The PDK used here is IHP SG13G2 with a modified .lib file: the timing, capacitance and power values were changed, while the .lef, .gds and wire RC files are unchanged. All results below are for the modified .lib, and differ from what the original PDK gives.

[config.mk]
export PLATFORM = ihp-sg13g2
export DESIGN_NAME = bwt_seq_ctrl
export DESIGN_NICKNAME = d
export VERILOG_FILES = /design/src/rtl/bwt_seq_ctrl.sv
export SDC_FILE = /design/constraint.sdc
export NUM_CORES = 1
export LEC_CHECK = 0
export BUFFER_PORTS_ARGS = -buffer_cell sg13g2_buf_2
export CAP_MARGIN = 25
export CORE_MARGIN = 30
export CORE_UTILIZATION = 30
export CTS_BUF_LIST = sg13g2_buf_8
export DETAILED_ROUTE_END_ITERATION = 16
export LIB_FILES = /design/modified/sg13g2_stdcell_typ_1p20V_25C.lib
export SKIP_LAST_GASP = 1
export SYNTH_ARGS = -nofsm -noshare
export SYNTH_HDL_FRONTEND = slang
export SYNTH_SLANG_ARGS = --single-unit
[constraint.sdc]
create_clock -name i_clk -period 3.44 [get_ports i_clk]
set_clock_uncertainty 0.1 [all_clocks]
set_input_delay 0.344 -clock i_clk [delete_from_list [all_inputs] [get_ports i_clk]]
set_output_delay 0.344 -clock i_clk [all_outputs]
set_load 0.05 [all_outputs]
[src/rtl/bwt_seq_ctrl.sv]
// Sequencing controller for the bwt transform core: loads one block from the
// input stream, supervises the sort, then drains the core to the output stream.
module bwt_seq_ctrl #(
   parameter int MAX_LEN      = 1023,
   parameter int SORT_TIMEOUT = 4096
) (
   input  logic       i_clk,
   input  logic       i_rst,
   input  logic       i_s_valid,
   output logic       o_s_ready,
   input  logic [7:0] i_s_data,
   input  logic       i_s_last,
   output logic       o_m_valid,
   input  logic       i_m_ready,
   output logic [7:0] o_m_data,
   output logic       o_m_last,
   output logic       o_core_clr,
   output logic       o_core_en,
   output logic [9:0] o_core_adr,
   output logic [7:0] o_core_in,
   output logic [9:0] o_core_len,
   input  logic [7:0] i_core_out,
   input  logic       i_core_done,
   output logic       o_busy,
   output logic       o_err_timeout,
   output logic       o_err_ovf
);

   localparam int TW = $clog2(SORT_TIMEOUT + 1);

   typedef enum logic [2:0] {
      S_IDLE, S_CLR, S_LOAD, S_SORT, S_RD_ADDR, S_RD_CAP, S_EMIT
   } state_t;

   state_t          r_state;
   logic [9:0]      r_cnt;
   logic [9:0]      r_ri;
   logic [9:0]      r_len;
   logic [TW-1:0]   r_tcnt;
   logic [7:0]      r_mdata;
   logic            r_mlast;
   logic            r_clr;
   logic            r_eto;
   logic            r_eovf;

   logic            w_beat;
   logic [9:0]      w_cnt1;
   logic            w_end;
   logic            w_rd;

   assign w_beat = (r_state == S_LOAD) && i_s_valid;
   assign w_cnt1 = r_cnt + 10'd1;
   // A block ends on s_last or when the MAX_LEN-th byte arrives without it.
   assign w_end  = i_s_last || (w_cnt1 == 10'(MAX_LEN));
   assign w_rd   = (r_state == S_RD_ADDR) || (r_state == S_RD_CAP) || (r_state == S_EMIT);

   always_ff @(posedge i_clk) begin
      if (i_rst) begin
         r_state <= S_IDLE;
         r_cnt   <= '0;
         r_ri    <= '0;
         r_len   <= '0;
         r_tcnt  <= '0;
         r_mdata <= '0;
         r_mlast <= 1'b0;
         r_clr   <= 1'b0;
         r_eto   <= 1'b0;
         r_eovf  <= 1'b0;
      end else begin
         r_clr <= 1'b0;
         case (r_state)
            S_IDLE: begin
               if (i_s_valid) begin
                  r_state <= S_CLR;
                  r_clr   <= 1'b1;
               end
            end
            S_CLR: begin
               r_cnt   <= '0;
               r_len   <= '0;
               r_eto   <= 1'b0;
               r_eovf  <= 1'b0;
               r_state <= S_LOAD;
            end
            S_LOAD: begin
               if (w_beat) begin
                  r_cnt <= w_cnt1;
                  if (w_end) begin
                     r_len   <= w_cnt1;
                     r_eovf  <= ~i_s_last;
                     r_ri    <= '0;
                     r_tcnt  <= '0;
                     r_state <= (w_cnt1 == 10'd1) ? S_RD_ADDR : S_SORT;
                  end
               end
            end
            S_SORT: begin
               if (i_core_done) begin
                  r_ri    <= '0;
                  r_state <= S_RD_ADDR;
               end else if (r_tcnt == TW'(SORT_TIMEOUT - 1)) begin
                  r_eto   <= 1'b1;
                  r_state <= S_IDLE;
               end else begin
                  r_tcnt <= r_tcnt + 1'b1;
               end
            end
            S_RD_ADDR: r_state <= S_RD_CAP;
            S_RD_CAP: begin
               r_mdata <= i_core_out;
               r_mlast <= (r_ri == r_len - 10'd1);
               r_state <= S_EMIT;
            end
            S_EMIT: begin
               if (i_m_ready) begin
                  if (r_mlast) begin
                     r_state <= S_IDLE;
                  end else begin
                     r_ri    <= r_ri + 10'd1;
                     r_state <= S_RD_ADDR;
                  end
               end
            end
            default: r_state <= S_IDLE;
         endcase
      end
   end

   // Load strobes follow the handshake directly so the core sees en low in SORT.
   assign o_s_ready     = (r_state == S_LOAD);
   assign o_core_en     = w_beat;
   assign o_core_in     = w_beat ? i_s_data : 8'd0;
   assign o_core_adr    = (r_state == S_LOAD) ? r_cnt : (w_rd ? r_ri : 10'd0);
   assign o_core_len    = r_len;
   assign o_core_clr    = r_clr | i_rst;
   assign o_m_valid     = (r_state == S_EMIT);
   assign o_m_data      = r_mdata;
   assign o_m_last      = r_mlast;
   assign o_busy        = (r_state != S_IDLE);
   assign o_err_timeout = r_eto;
   assign o_err_ovf     = r_eovf;

endmodule

[ihp-sg13g2_excerpts/config.mk]
# Some lines of ihp-sg13g2/config.mk
# The design's config.mk overrides what is set with ?=.
export DONT_USE_CELLS += \
sg13g2_lgcp_1 \
sg13g2_sighold \
sg13g2_slgcp_1 \
sg13g2_dfrbp_2
export IO_PLACER_V ?= Metal2
export IO_PLACER_H ?= Metal3
export CORE_MARGIN ?= 17.5
export PLACE_DENSITY ?= 0.65
export MIN_ROUTING_LAYER    ?= Metal2
export MAX_ROUTING_LAYER    ?= Metal5
[ihp-sg13g2_excerpts/tech.lef]
# Some lines of ihp-sg13g2/lef/sg13g2_tech.lef
LAYER Metal1
  TYPE ROUTING ;
  DIRECTION HORIZONTAL ;
  PITCH 0.42 ;
  WIDTH 0.16 ;
END Metal1
LAYER Metal2
  TYPE ROUTING ;
  DIRECTION VERTICAL ;
  PITCH 0.48 ;
  WIDTH 0.20 ;
END Metal2
LAYER Metal3
  TYPE ROUTING ;
  DIRECTION HORIZONTAL ;
  PITCH 0.42 ;
  WIDTH 0.20 ;
END Metal3
LAYER Metal4
  TYPE ROUTING ;
  DIRECTION VERTICAL ;
  PITCH 0.48 ;
  WIDTH 0.20 ;
END Metal4
LAYER Metal5
  TYPE ROUTING ;
  DIRECTION HORIZONTAL ;
  PITCH 0.42 ;
  WIDTH 0.20 ;
END Metal5
# Some lines of ihp-sg13g2/lef/sg13g2_stdcell.lef
SITE CoreSite
  CLASS CORE ;
  SIZE 0.48 BY 3.78 ;
END CoreSite
[ihp-sg13g2_excerpts/setRC.tcl]
# Some lines of ihp-sg13g2/setRC.tcl
# kohm/um and pF/um, for estimates until the routed wires are extracted.
set_layer_rc -layer Metal2 -resistance 2.53519E-03 -capacitance 1.69121E-04
set_layer_rc -layer Metal3 -resistance 1.54329E-03 -capacitance 1.82832E-04
set_layer_rc -layer Metal4 -resistance 6.31424E-04 -capacitance 1.66454E-04
set_layer_rc -layer Metal5 -resistance 6.84051E-04 -capacitance 8.57431E-05
set_wire_rc -signal -resistance 2.07259E-03 -capacitance 1.73072E-04
set_wire_rc -clock -resistance 2.48603E-03 -capacitance 1.44812E-04
[ihp-sg13g2_excerpts/modified/cells.lib]
/* modified .lib (not the original values) */
/* An excerpt, not the whole library; the values are the modified ones that the flow read. Cells:
   for some kinds of gate, the type with the most instances after synthesis. It also covers part of
   the worst setup path after synthesis. Delay tables are given for some arcs of that path, cut to
   the rows and columns near its slews and loads. Where several tables fit an arc's edges, the
   slowest sets its delay; tables that set no delay on this path are left out. Further tables are
   examples, with their first few index points only. Everything else is left out. */
/* /design/modified/sg13g2_stdcell_typ_1p20V_25C.lib (modified) */
library (sg13g2_stdcell_typ_1p20V_25C) {
  delay_model : table_lookup;
  capacitive_load_unit (1,pf);
  leakage_power_unit : "1pW";
  time_unit : "1ns";
  voltage_unit : "1V";
  input_threshold_pct_fall : 50;
  input_threshold_pct_rise : 50;
  nom_voltage : 1.2;
  output_threshold_pct_fall : 50;
  output_threshold_pct_rise : 50;
  slew_lower_threshold_pct_fall : 20;
  slew_lower_threshold_pct_rise : 20;
  slew_upper_threshold_pct_fall : 80;
  slew_upper_threshold_pct_rise : 80;
  power_lut_template (POWER_7x7ds1) {
    variable_1 : input_transition_time;
    variable_2 : total_output_net_capacitance;
  }
  lu_table_template (TIMING_DELAY_7x7ds1) {
    variable_1 : input_net_transition;
    variable_2 : total_output_net_capacitance;
  }
  power_lut_template (passive_POWER_7x1ds1) {
    variable_1 : input_transition_time;
  }
  cell (sg13g2_a21oi_1) {
    area : 9.072;
    cell_leakage_power : 212.927;
    pin (Y) {
      direction : "output";
      function : "!((A1*A2)+B1)";
      max_capacitance : 0.3;
      internal_power () {
        related_pin : "B1";
        rise_power (POWER_7x7ds1) {
          index_1 ("0.0186, 0.0966, 0.174");
          index_2 ("0.001, 0.0234, 0.039");
          values ( \
            "0.00288826, 0.00346453, 0.00341137", \
            "0.00281171, 0.00314401, 0.00320587", \
            "0.00301004, 0.00304542, 0.00312206" \
          );
        }
      }
    }
    pin (A1) {
      direction : "input";
      capacitance : 0.00274267;
    }
    pin (A2) {
      direction : "input";
      capacitance : 0.00277504;
    }
    pin (B1) {
      direction : "input";
      capacitance : 0.00261924;
    }
  }
  cell (sg13g2_a22oi_1) {
    area : 10.8486;
    pin (Y) {
      direction : "output";
      function : "!((A1*A2)+(B1*B2))";
      max_capacitance : 0.3;
      timing () {
        related_pin : "A2";
        timing_sense : negative_unate;
        timing_type : combinational;
        when : "(A1 * B1)";
        cell_fall (TIMING_DELAY_7x7ds1) {
          index_1 ("0.174, 0.3294");
          index_2 ("0.001, 0.0234");
          values ( \
            "0.130824, 0.281614", \
            "0.169563, 0.352907" \
          );
        }
      }
    }
    pin (A1) {
      direction : "input";
      capacitance : 0.00282429;
    }
    pin (A2) {
      direction : "input";
      capacitance : 0.00281708;
    }
    pin (B1) {
      direction : "input";
      capacitance : 0.00276446;
    }
    pin (B2) {
      direction : "input";
      capacitance : 0.002744;
    }
  }
  cell (sg13g2_and2_1) {
    area : 9.072;
    cell_leakage_power : 214.672;
    pin (X) {
      direction : "output";
      function : "(A*B)";
      max_capacitance : 0.3;
      timing () {
        related_pin : "A";
        timing_sense : positive_unate;
        timing_type : combinational;
        cell_rise (TIMING_DELAY_7x7ds1) {
          index_1 ("0.0186, 0.0966, 0.174");
          index_2 ("0.001, 0.0234, 0.039");
          values ( \
            "0.0828719, 0.168853, 0.223481", \
            "0.123109, 0.210306, 0.26484", \
            "0.149514, 0.237744, 0.29256" \
          );
        }
      }
    }
    pin (A) {
      direction : "input";
      capacitance : 0.00259341;
    }
    pin (B) {
      direction : "input";
      capacitance : 0.00258684;
    }
  }
  cell (sg13g2_buf_1) {
    area : 7.2576;
    cell_leakage_power : 107.007;
    pin (X) {
      direction : "output";
      function : "A";
      max_capacitance : 0.3;
    }
    pin (A) {
      direction : "input";
      capacitance : 0.00269343;
    }
  }
  cell (sg13g2_buf_2) {
    area : 9.072;
    pin (X) {
      direction : "output";
      function : "A";
      max_capacitance : 0.6;
      timing () {
        related_pin : "A";
        timing_sense : positive_unate;
        timing_type : combinational;
        cell_rise (TIMING_DELAY_7x7ds1) {
          index_1 ("0.0186, 0.0966, 0.174");
          index_2 ("0.0468, 0.078, 0.1296");
          values ( \
            "0.146394, 0.197162, 0.280625", \
            "0.191079, 0.24179, 0.325196", \
            "0.220898, 0.271687, 0.355195" \
          );
        }
      }
    }
    pin (A) {
      direction : "input";
      capacitance : 0.00311692;
    }
  }
  cell (sg13g2_dfrbpq_1) {
    area : 48.9888;
    cell_leakage_power : 775.984;
    pin (Q) {
      direction : "output";
      function : "IQ";
      max_capacitance : 0.3;
      timing () {
        related_pin : "CLK";
        timing_sense : non_unate;
        timing_type : rising_edge;
        cell_rise (TIMING_DELAY_7x7ds1) {
          index_1 ("0.0186, 0.0966, 0.174");
          index_2 ("0.001, 0.0234, 0.039");
          values ( \
            "0.286051, 0.405447, 0.484716", \
            "0.354806, 0.475255, 0.554735", \
            "0.40178, 0.522008, 0.601468" \
          );
        }
      }
    }
    pin (CLK) {
      direction : "input";
      capacitance : 0.00282507;
      internal_power () {
        rise_power (passive_POWER_7x1ds1) {
          index_1 ("0.0186, 0.0966");
          values ( \
            "0.0132562, 0.0127926" \
          );
        }
      }
    }
    pin (D) {
      direction : "input";
      capacitance : 0.00144801;
    }
    pin (RESET_B) {
      direction : "input";
      capacitance : 0.00518839;
    }
    ff (IQ,IQN) {
      clear : "RESET_B'";
      clocked_on : "CLK";
      next_state : "D";
    }
  }
  cell (sg13g2_inv_1) {
    area : 5.4432;
    cell_leakage_power : 87.5744;
    pin (Y) {
      direction : "output";
      function : "!(A)";
      max_capacitance : 0.3;
      timing () {
        related_pin : "A";
        timing_sense : negative_unate;
        timing_type : combinational;
        cell_rise (TIMING_DELAY_7x7ds1) {
          index_1 ("0.0186, 0.0966, 0.174, 0.3294");
          index_2 ("0.001, 0.0234, 0.039, 0.0648, 0.108");
          values ( \
            "0.0306414, 0.126496, 0.190924, 0.297277, 0.475168", \
            "0.0593518, 0.189795, 0.25679, 0.363487, 0.541538", \
            "0.0736944, 0.239935, 0.314743, 0.42607, 0.604724", \
            "0.0915605, 0.3175, 0.411857, 0.541318, 0.732004" \
          );
        }
      }
    }
    pin (A) {
      direction : "input";
      capacitance : 0.00312552;
    }
  }
  cell (sg13g2_mux2_1) {
    area : 18.144;
    cell_leakage_power : 317.777;
    pin (X) {
      direction : "output";
      function : "(!S*A0)+(S*A1)";
      max_capacitance : 0.3;
      timing () {
        related_pin : "A0";
        timing_sense : positive_unate;
        timing_type : combinational;
        cell_rise (TIMING_DELAY_7x7ds1) {
          index_1 ("0.0186, 0.0966, 0.174");
          index_2 ("0.001, 0.0234, 0.039");
          values ( \
            "0.101869, 0.192928, 0.250164", \
            "0.147661, 0.239148, 0.296509", \
            "0.178822, 0.271461, 0.329006" \
          );
        }
      }
    }
    pin (A0) {
      direction : "input";
      capacitance : 0.00314202;
    }
    pin (A1) {
      direction : "input";
      capacitance : 0.00325961;
    }
    pin (S) {
      direction : "input";
      capacitance : 0.00570685;
    }
  }
  cell (sg13g2_nand2_1) {
    area : 7.2576;
    cell_leakage_power : 77.1833;
    pin (Y) {
      direction : "output";
      function : "!(A*B)";
      max_capacitance : 0.3;
      timing () {
        related_pin : "B";
        timing_sense : negative_unate;
        timing_type : combinational;
        cell_fall (TIMING_DELAY_7x7ds1) {
          index_1 ("0.174, 0.3294");
          index_2 ("0.001, 0.0234");
          values ( \
            "0.12871, 0.341665", \
            "0.16066, 0.4308" \
          );
        }
      }
      internal_power () {
        related_pin : "B";
        rise_power (POWER_7x7ds1) {
          index_1 ("0.0186, 0.0966, 0.174");
          index_2 ("0.001, 0.0234");
          values ( \
            "0.00241687, 0.00259967", \
            "0.00222786, 0.00243101", \
            "0.002372, 0.0023546" \
          );
        }
      }
    }
    pin (A) {
      direction : "input";
      capacitance : 0.00331882;
    }
    pin (B) {
      direction : "input";
      capacitance : 0.00342484;
    }
  }
  cell (sg13g2_nor2_1) {
    area : 7.2576;
    cell_leakage_power : 162.53;
    pin (Y) {
      direction : "output";
      function : "!(A+B)";
      max_capacitance : 0.3;
    }
    pin (A) {
      direction : "input";
      capacitance : 0.003588;
    }
    pin (B) {
      direction : "input";
      capacitance : 0.00344449;
    }
  }
  cell (sg13g2_nor2b_1) {
    area : 9.072;
    pin (Y) {
      direction : "output";
      function : "!(A+!B_N)";
      max_capacitance : 0.3;
      timing () {
        related_pin : "B_N";
        timing_sense : positive_unate;
        timing_type : combinational;
        cell_rise (TIMING_DELAY_7x7ds1) {
          index_1 ("0.0186, 0.0966");
          index_2 ("0.001, 0.0234, 0.039");
          values ( \
            "0.102804, 0.290575, 0.418981", \
            "0.150763, 0.338889, 0.46769" \
          );
        }
      }
    }
    pin (A) {
      direction : "input";
      capacitance : 0.00344971;
    }
    pin (B_N) {
      direction : "input";
      capacitance : 0.0026738;
    }
  }
  cell (sg13g2_o21ai_1) {
    area : 9.072;
    cell_leakage_power : 184.894;
    pin (Y) {
      direction : "output";
      function : "!((A1+A2)*B1)";
      max_capacitance : 0.3;
      timing () {
        related_pin : "A1";
        timing_sense : negative_unate;
        timing_type : combinational;
        cell_rise (TIMING_DELAY_7x7ds1) {
          index_1 ("0.0186, 0.0966, 0.174");
          index_2 ("0.001, 0.0234");
          values ( \
            "0.120983, 0.404765", \
            "0.17258, 0.463418", \
            "0.20613, 0.513615" \
          );
        }
      }
    }
    pin (A1) {
      direction : "input";
      capacitance : 0.00316926;
    }
    pin (A2) {
      direction : "input";
      capacitance : 0.00314016;
    }
    pin (B1) {
      direction : "input";
      capacitance : 0.00301705;
    }
  }
  cell (sg13g2_or2_1) {
    area : 9.072;
    cell_leakage_power : 174.64;
    pin (X) {
      direction : "output";
      function : "(A+B)";
      max_capacitance : 0.3;
      timing () {
        related_pin : "A";
        timing_sense : positive_unate;
        timing_type : combinational;
        cell_rise (TIMING_DELAY_7x7ds1) {
          index_1 ("0.0186, 0.0966, 0.174");
          index_2 ("0.001, 0.0234, 0.039");
          values ( \
            "0.107097, 0.232448, 0.314971", \
            "0.177708, 0.304053, 0.386677", \
            "0.223244, 0.351242, 0.433787" \
          );
        }
      }
    }
    pin (A) {
      direction : "input";
      capacitance : 0.00227125;
    }
    pin (B) {
      direction : "input";
      capacitance : 0.00211335;
    }
  }
  cell (sg13g2_tiehi) {
    area : 7.2576;
    cell_leakage_power : 96.3897;
    pin (L_HI) {
      direction : "output";
      function : "1";
    }
  }
  cell (sg13g2_xor2_1) {
    area : 14.5152;
    cell_leakage_power : 334.519;
    pin (X) {
      direction : "output";
      function : "(A^B)";
      max_capacitance : 0.3;
      timing () {
        related_pin : "A";
        timing_sense : non_unate;
        timing_type : combinational;
        cell_rise (TIMING_DELAY_7x7ds1) {
          index_1 ("0.0186, 0.0966");
          index_2 ("0.001, 0.0234, 0.039");
          values ( \
            "0.0722332, 0.23452, 0.345671", \
            "0.107428, 0.275233, 0.386745" \
          );
        }
      }
    }
    pin (A) {
      direction : "input";
      capacitance : 0.00488348;
    }
    pin (B) {
      direction : "input";
      capacitance : 0.00436527;
    }
  }
}
(results with the modified .lib)
Word-level counts from Yosys, hierarchy flattened
Cells that the tools add are included.
{"block": "totals", "reg_bits": 58, "input_bits": 22, "out_inout_bits": 44}
{"block": "classes", "n_addsub": 4, "eq_ne": 20, "n_mux": 35, "bitwise_logic": 3, "reduce_logical": 17}
{"op": "2-to-1 mux 10 bit", "n": 10}
{"op": "2-to-1 mux 13 bit", "n": 4}
{"op": "case mux 10 bit (2 select lines)", "n": 2}
{"op": "case mux 10 bit (3 select lines)", "n": 1}
{"op": "case mux 13 bit (2 select lines)", "n": 1}
{"op": "2-to-1 mux 3 bit", "n": 8}
{"op": "case mux 3 bit (7 select lines)", "n": 1}
{"op": "adder 10 x 1 -> 10 bit (second input constant)", "n": 2}
{"op": "adder 13 x 1 -> 13 bit (second input constant)", "n": 1}
{"op": "== test 13 x 12 -> 1 bit (second input constant)", "n": 1}
{"op": "!= test 2 bit (second input constant)", "n": 6}
{"op": "== test 10 x 1 -> 1 bit (second input constant)", "n": 1}
{"op": "== test 10 bit", "n": 1}
{"op": "== test 10 bit (second input constant)", "n": 1}
{"op": "AND reduction 5 bit", "n": 2}
{"op": "subtractor 10 x 1 -> 10 bit (second input constant)", "n": 1}
{"op": "== test 3 bit (second input constant)", "n": 3}
{"op": "2-to-1 mux 8 bit", "n": 1}
{"op": "== test 3 x 2 -> 1 bit (second input constant)", "n": 2}
{"op": "!= test 2 x 1 -> 1 bit (second input constant)", "n": 3}
{"op": "AND reduction 3 bit", "n": 2}
{"op": "AND reduction 6 bit", "n": 1}
{"op": "nonzero test 2 bit", "n": 3}
{"op": "nonzero test 3 bit", "n": 2}
{"op": "11 further kinds", "n": 19}

Longest topological paths before layout
{"block": "logic_depth", "word_depth": 6, "mapped_depth": 10}

Worst setup path before layout
OpenSTA, ideal clock, no wires.
{"block": "synth_timing", "path_type": "register to output", "start": "register r_state[1]", "end": "output o_core_adr[4]", "arrival_ns": 2.079, "setup_slack_ns": 0.917, "path_stages_with_launch": 10, "cell_sequence": "dfrbpq_1 > buf_4 > nor2b_1 > nand2_1 > buf_1 > inv_1 > buf_1 > buf_2 > a22oi_1 > inv_1"}
{"block": "synth_between", "elab_cells_between_ends": 8}
{"element": "start: declaration", "line": "35", "rtl": "state_t r_state;"}
{"element": "start signal: assignment", "line": "93", "rtl": "r_state <= (w_cnt1 == 10'd1) ? S_RD_ADDR : S_SORT;"}
{"element": "== test 3 x 2 -> 1 bit"}
{"element": "net o_s_ready", "line": "10", "rtl": "output logic o_s_ready,"}
{"element": "2-to-1 mux 10 bit", "line": "133", "rtl": "assign o_core_adr = (r_state == S_LOAD) ? r_cnt : (w_rd ? r_ri : 10'd0);"}
{"element": "end: declaration", "line": "19", "rtl": "output logic [9:0] o_core_adr,"}
The timed path passes the listed nets, and every way through them passes these cells.

Final worst setup path
{"block": "layout_timing", "start": "register r_state[0]", "end": "output o_core_adr[8]"}
{"block": "layout_between", "elab_chain_len": 5, "elab_cells_between_ends": 8}
{"element": "== test 3 bit", "line": "55", "rtl": "assign w_rd = (r_state == S_RD_ADDR) || (r_state == S_RD_CAP) || (r_state == S_EMIT);"}
{"element": "logical OR 1 bit (2 in series)", "line": "55"}
{"element": "2-to-1 mux 10 bit", "line": "133"}
{"element": "2-to-1 mux 10 bit (*)", "line": "133"}
Every way passes the cells marked *; elsewhere a longest branch is shown, timed or not.

Cells and area after synthesis, for the excerpt's cell types
{"lib_cell": "dfrbpq_1", "n": 58, "total_area_um2": 2841.4}
{"lib_cell": "a21oi_1", "n": 51, "total_area_um2": 462.7}
{"lib_cell": "nand2_1", "n": 48, "total_area_um2": 348.4}
{"lib_cell": "inv_1", "n": 38, "total_area_um2": 206.8}
{"lib_cell": "nor2_1", "n": 34, "total_area_um2": 246.8}
{"lib_cell": "o21ai_1", "n": 30, "total_area_um2": 272.2}
{"lib_cell": "buf_1", "n": 21, "total_area_um2": 152.4}
{"lib_cell": "and2_1", "n": 20, "total_area_um2": 181.4}
{"lib_cell": "a22oi_1", "n": 17, "total_area_um2": 184.4}
{"lib_cell": "nor2b_1", "n": 13, "total_area_um2": 117.9}
{"lib_cell": "xor2_1", "n": 9, "total_area_um2": 130.6}
{"lib_cell": "mux2_1", "n": 3, "total_area_um2": 54.4}
{"lib_cell": "buf_2", "n": 3, "total_area_um2": 27.2}
{"lib_cell": "or2_1", "n": 2, "total_area_um2": 18.1}
{"lib_cell": "tiehi", "n": 1, "total_area_um2": 7.3}
{"lib_cell": "other types (21)", "n": 131, "total_area_um2": 1571.3}
{"lib_cell": "total", "n": 479, "total_area_um2": 6823.3}

Worst setup path after synthesis, arc by arc
OpenSTA, ideal clock, no wires.
{"block": "synth_path_start", "path_type": "register to output", "launch_clk_at_ns": 0.0000}
{"lib_cell": "dfrbpq_1", "pins": "CLK->Q", "edges": "rise->rise", "input_slew_ns": 0.0000, "output_load_pF": 0.0081, "cell_delay_ns": 0.3076, "out_arrival_ns": 0.3076}
{"lib_cell": "buf_4", "pins": "A->X", "edges": "rise->rise", "input_slew_ns": 0.0815, "output_load_pF": 0.0326, "cell_delay_ns": 0.1515, "out_arrival_ns": 0.4591}
{"lib_cell": "nor2b_1", "pins": "B_N->Y", "edges": "rise->rise", "input_slew_ns": 0.0593, "output_load_pF": 0.0132, "cell_delay_ns": 0.2304, "out_arrival_ns": 0.6894}
{"lib_cell": "nand2_1", "pins": "B->Y", "edges": "rise->fall", "input_slew_ns": 0.1878, "output_load_pF": 0.0027, "cell_delay_ns": 0.1477, "out_arrival_ns": 0.8371}
{"lib_cell": "buf_1", "pins": "A->X", "edges": "fall->fall", "input_slew_ns": 0.0842, "output_load_pF": 0.0327, "cell_delay_ns": 0.1828, "out_arrival_ns": 1.0199}
{"lib_cell": "inv_1", "pins": "A->Y", "edges": "fall->rise", "input_slew_ns": 0.1252, "output_load_pF": 0.0119, "cell_delay_ns": 0.1348, "out_arrival_ns": 1.1547}
{"lib_cell": "buf_1", "pins": "A->X", "edges": "rise->rise", "input_slew_ns": 0.1106, "output_load_pF": 0.0324, "cell_delay_ns": 0.2066, "out_arrival_ns": 1.3613}
{"lib_cell": "buf_2", "pins": "A->X", "edges": "rise->rise", "input_slew_ns": 0.1625, "output_load_pF": 0.0758, "cell_delay_ns": 0.2636, "out_arrival_ns": 1.6249}
{"lib_cell": "a22oi_1", "pins": "A2->Y", "edges": "rise->fall", "input_slew_ns": 0.1894, "output_load_pF": 0.0031, "cell_delay_ns": 0.1489, "out_arrival_ns": 1.7738}
{"lib_cell": "inv_1", "pins": "A->Y", "edges": "fall->rise", "input_slew_ns": 0.1000, "output_load_pF": 0.0500, "cell_delay_ns": 0.3049, "out_arrival_ns": 2.0788}
{"block": "synth_path_end", "arrival_ns": 2.0788, "required_ns": 2.9960, "setup_slack_ns": 0.9172}

(results with the modified .lib)
==> results.txt <==
The flow ran to the end, but the final reports show violations. The final reports fail on max-fanout violations. The logs give 0 for the number of buffers inserted by post-CTS setup repair and 1461 nW for the static leakage. The starting density of the core came out at 0.3081. The tools report the max-cap violation count as 0. Number of antenna violations at the first check in global routing: 0. For the number of placed I/O pins, the log shows 66. Using the TritonRoute via totals, the vias-per-cell ratio works out to 5.881. The mux share of post-synthesis cell area is 0.007977, and the number of gates given a new drive strength after cts is 0. The cell sitting at the root of the clock tree is a sg13g2_buf_8.

For the pin with the worst max-slew slack, the measured transition is 0.5119 ns. TritonCTS built the clock tree. The iteration count of the initial detailed-routing pass came out at 4. Routed length per placed instance: 24.93 um.

Summing all placed instances gives a cell area of 0.007733 mm2. For the number of warnings printed during yosys synthesis, the log shows 1. The number of max-fanout violations in the final report is 1, and the die boundary width is 210.8 um. The tools report the number of max-slew violations in the final report as 0.

After the first detailed-routing iteration, the DRC count stood at 311. Entering global routing, the biggest net connects 17 pins. The post-route clock period utilization was 0.8777.

The min-delay analysis places its worst path in the category in2reg. Post-route minimum period: 3.019 ns. The clock net in this run drives a total of 58 sinks. After routing, the total negative slack on setup checks comes to 0 ns.

The H-tree was split into 4 levels. The tools report the number of standard cells after synthesis as 479. Detailed placement finished with a half-perimeter wire length of 12600 um. Synthesis instantiated 36 different standard cells from the library. The count of buffers added on input and output ports is 65. The simple-gate portion of the synthesized area is 0.2890, and the maximum fanout count along the critical path is 7. The complex-gate fraction of the synthesized area was 0.1626. The tools report the worst hold-check slack as 0.2219 ns. Arrival time reported for the critical path endpoint: 2.58 ns.

Fraction of final layout cells with drive strength greater than 1: 0.1492. Setup violations remaining at the end of the flow were counted as 0. For the number of rows created at floorplan, the log shows 39.

After routing the design area is 0.008167 mm2. The worst setup path is captured at an output pin. The run gives 5.624 mV as the worst IR drop on VDD. The run gives 331.2 MHz as the highest clock rate.

Power spread over the standard cell area amounts to 255.9 mW/mm2. In this run the deepest clock path goes through 2 buffers. After clock tree synthesis, the flow added hold-fix buffers numbering 0. The mapped netlist covers 0.006824 mm2. The tools report the total global-route track usage as 0.04734. In the synthesized netlist the dominant register cell turns out to be sg13g2_dfrbpq_1. The synthesized design contains 58 register bits.

For the worst setup path, the data required time is 3.00 ns. The area growth from synthesis to layout is 19.68%. The tools report the share of synthesized area occupied by flip-flops and latches as 0.4164. The run gives 0.7958 as the headroom to the max-slew limit. The congestion estimate from routability-driven global placement came to 0.5532. Setup repair after global routing left no endpoint under its margin. The post-synthesis xor/xnor area fraction works out to 0.03616.

Counting the buffers created by CTS gives 17. The number of hold violations in the final report was 0; the number of tap instances was 0. The overall power after layout is 2.090 mW, and the total detailed-routing wirelength is 15710 um.

The die covers 0.04445 mm2. The total overflow left after global routing is 0. The detail route stage leaves a number of antenna-violating nets equal to 0. The vertical die dimension works out to 210.8 um.

Across all register-to-register paths, the minimum setup slack is 0.64 ns. Dominant combinational cell family by area after synthesis: simple AND/OR/NAND/NOR gates. For this run, the post-layout net count is 648. After detailed routing, the number of remaining DRC violations is 0.

For the worst-skew pair, the clock arrives at the later sink with an insertion delay of 0.28 ns. Category of the worst setup path launch point: a flop. The clock-pin slew on the worst setup and hold paths came out at 0.03 ns. Number of vias after detailed routing: 3705.

Classification of the worst setup path: reg2out. The synthesized area per cell was 14.25 um2; the antenna diode count was 0. The number of global-route vias before repair was 3594. For the first-pass GRT wire length, the log shows 24310 um. The core region is 0.02215 mm2.
-- registers in the layout (all words and copies together) (netlist names) --
name / cells
r_tcnt: 13
o_err_timeout: 1
r_ri: 10
o_err_ovf: 1
o_m_data: 8
r_state: 3
o_core_len: 10
r_cnt: 10
r_clr: 1
o_m_last: 1
-- worst max-delay path, cell delays in order (launching register included) --
cell and delay [ns]:
sg13g2_dfrbpq_1 0.39, sg13g2_buf_1 0.18, sg13g2_nor2b_1 0.24, sg13g2_nand2_1 0.32, sg13g2_inv_1 0.29, sg13g2_buf_1 0.22
sg13g2_buf_1 0.21, sg13g2_a22oi_1 0.17, sg13g2_inv_1 0.09, sg13g2_buf_2 0.19
-- synthesized netlist by cell type, types with 11 or more instances --
cell type	number	area share
sg13g2_nand2_1	48	0.051
sg13g2_o21ai_1	30	0.040
sg13g2_nand3b_1	11	0.020
sg13g2_nand3_1	24	0.032
sg13g2_a21oi_1	51	0.068
sg13g2_nor3_1	18	0.024
sg13g2_nor2b_1	13	0.017
sg13g2_nand4_1	12	0.019
sg13g2_nor2_1	34	0.036
sg13g2_inv_1	38	0.030
sg13g2_and2_1	20	0.027
sg13g2_a22oi_1	17	0.027
sg13g2_dfrbpq_1	58	0.42
sg13g2_buf_1	21	0.022
-- per-stage QoR --
| stage | util | setup slack (ns) | cells |
|---|---|---|---|
| floorplan | - | 0.9172 | 536 |
| global placement | 0.3491 | 0.7215 | 607 |
| detailed placement | 0.3491 | 0.6987 | 607 |
| CTS | 0.3687 | 0.3730 | 630 |
| global route | 0.3687 | 0.1248 | 630 |
| finish | 0.3687 | 0.4206 | 630 |
-- per-layer routing --
layer	vias up	global-route usage	routed length (um)	share of wire
Metal2	1659	0.1232	8354	0.53
Metal1	1927	-	-	-
Metal4	0	0	650	0.041
Metal3	119	0.07164	6701	0.43
Metal5	-	0	0	0
-- kinds of logic (layout without fill, tap and decap cells) --
kind of cell,Yosys count,count (layout)
xor gates and xnor gates,17,17
muxes,3,3
other,1,58
buffers and inverters,72,166
DFF,58,58
and+or+nand+nor,216,216
AOI/OAI and AO/OA,112,112
-- final timing paths --
| check | from | end | cells after the start |
|---|---|---|---|
| setup / recovery | r_state[0] | o_core_adr[8] | 9 |
| hold / removal | i_rst | o_core_len[1] | 2 |
| setup reg to reg | r_state[1] | r_tcnt[10] | 9 |
| hold reg to reg | o_m_data[1] | o_m_data[1] | 2 |
-- report_power, final --
group	switching [mW]	internal (mW)	total [mW]
Sequential	0.00938	1.12	1.12
Clock	0.223	0.488	0.712
Combinational	0.170	0.0833	0.253
Total	0.402	1.69	2.09
-- cell type report --
type,instances,area (um2)
clock buffers,17,401.0
fillers,1483,13980
multi-input cells,348,3384
repair buffers,104,872.7
tie cells,58,420.9
flip-flops and latches,58,2841
clock inverters,6,32.66
inverters,39,214.1
-- cell usage in the layout (no fill, tap or decap), drive strengths merged, types with 4 or more instances in the layout --
cell,Yosys,final
a22oi,17,17
nor3,21,21
dfrbpq,58,58
nand2b,11,11
nor4,6,6
nand4,12,12
a221oi,7,7
nand3b,11,11
and3,5,5
xnor2,8,8
xor2,9,9
nor2,37,37
buf,33,121
nand2,50,50
inv,39,45
a21oi,51,51
tiehi,1,58
nor2b,13,13
and4,4,4
a21o,7,7
o21ai,30,30
nand3,24,24
and2,20,20
No activity file was read; power rests on OpenSTA's default activity.
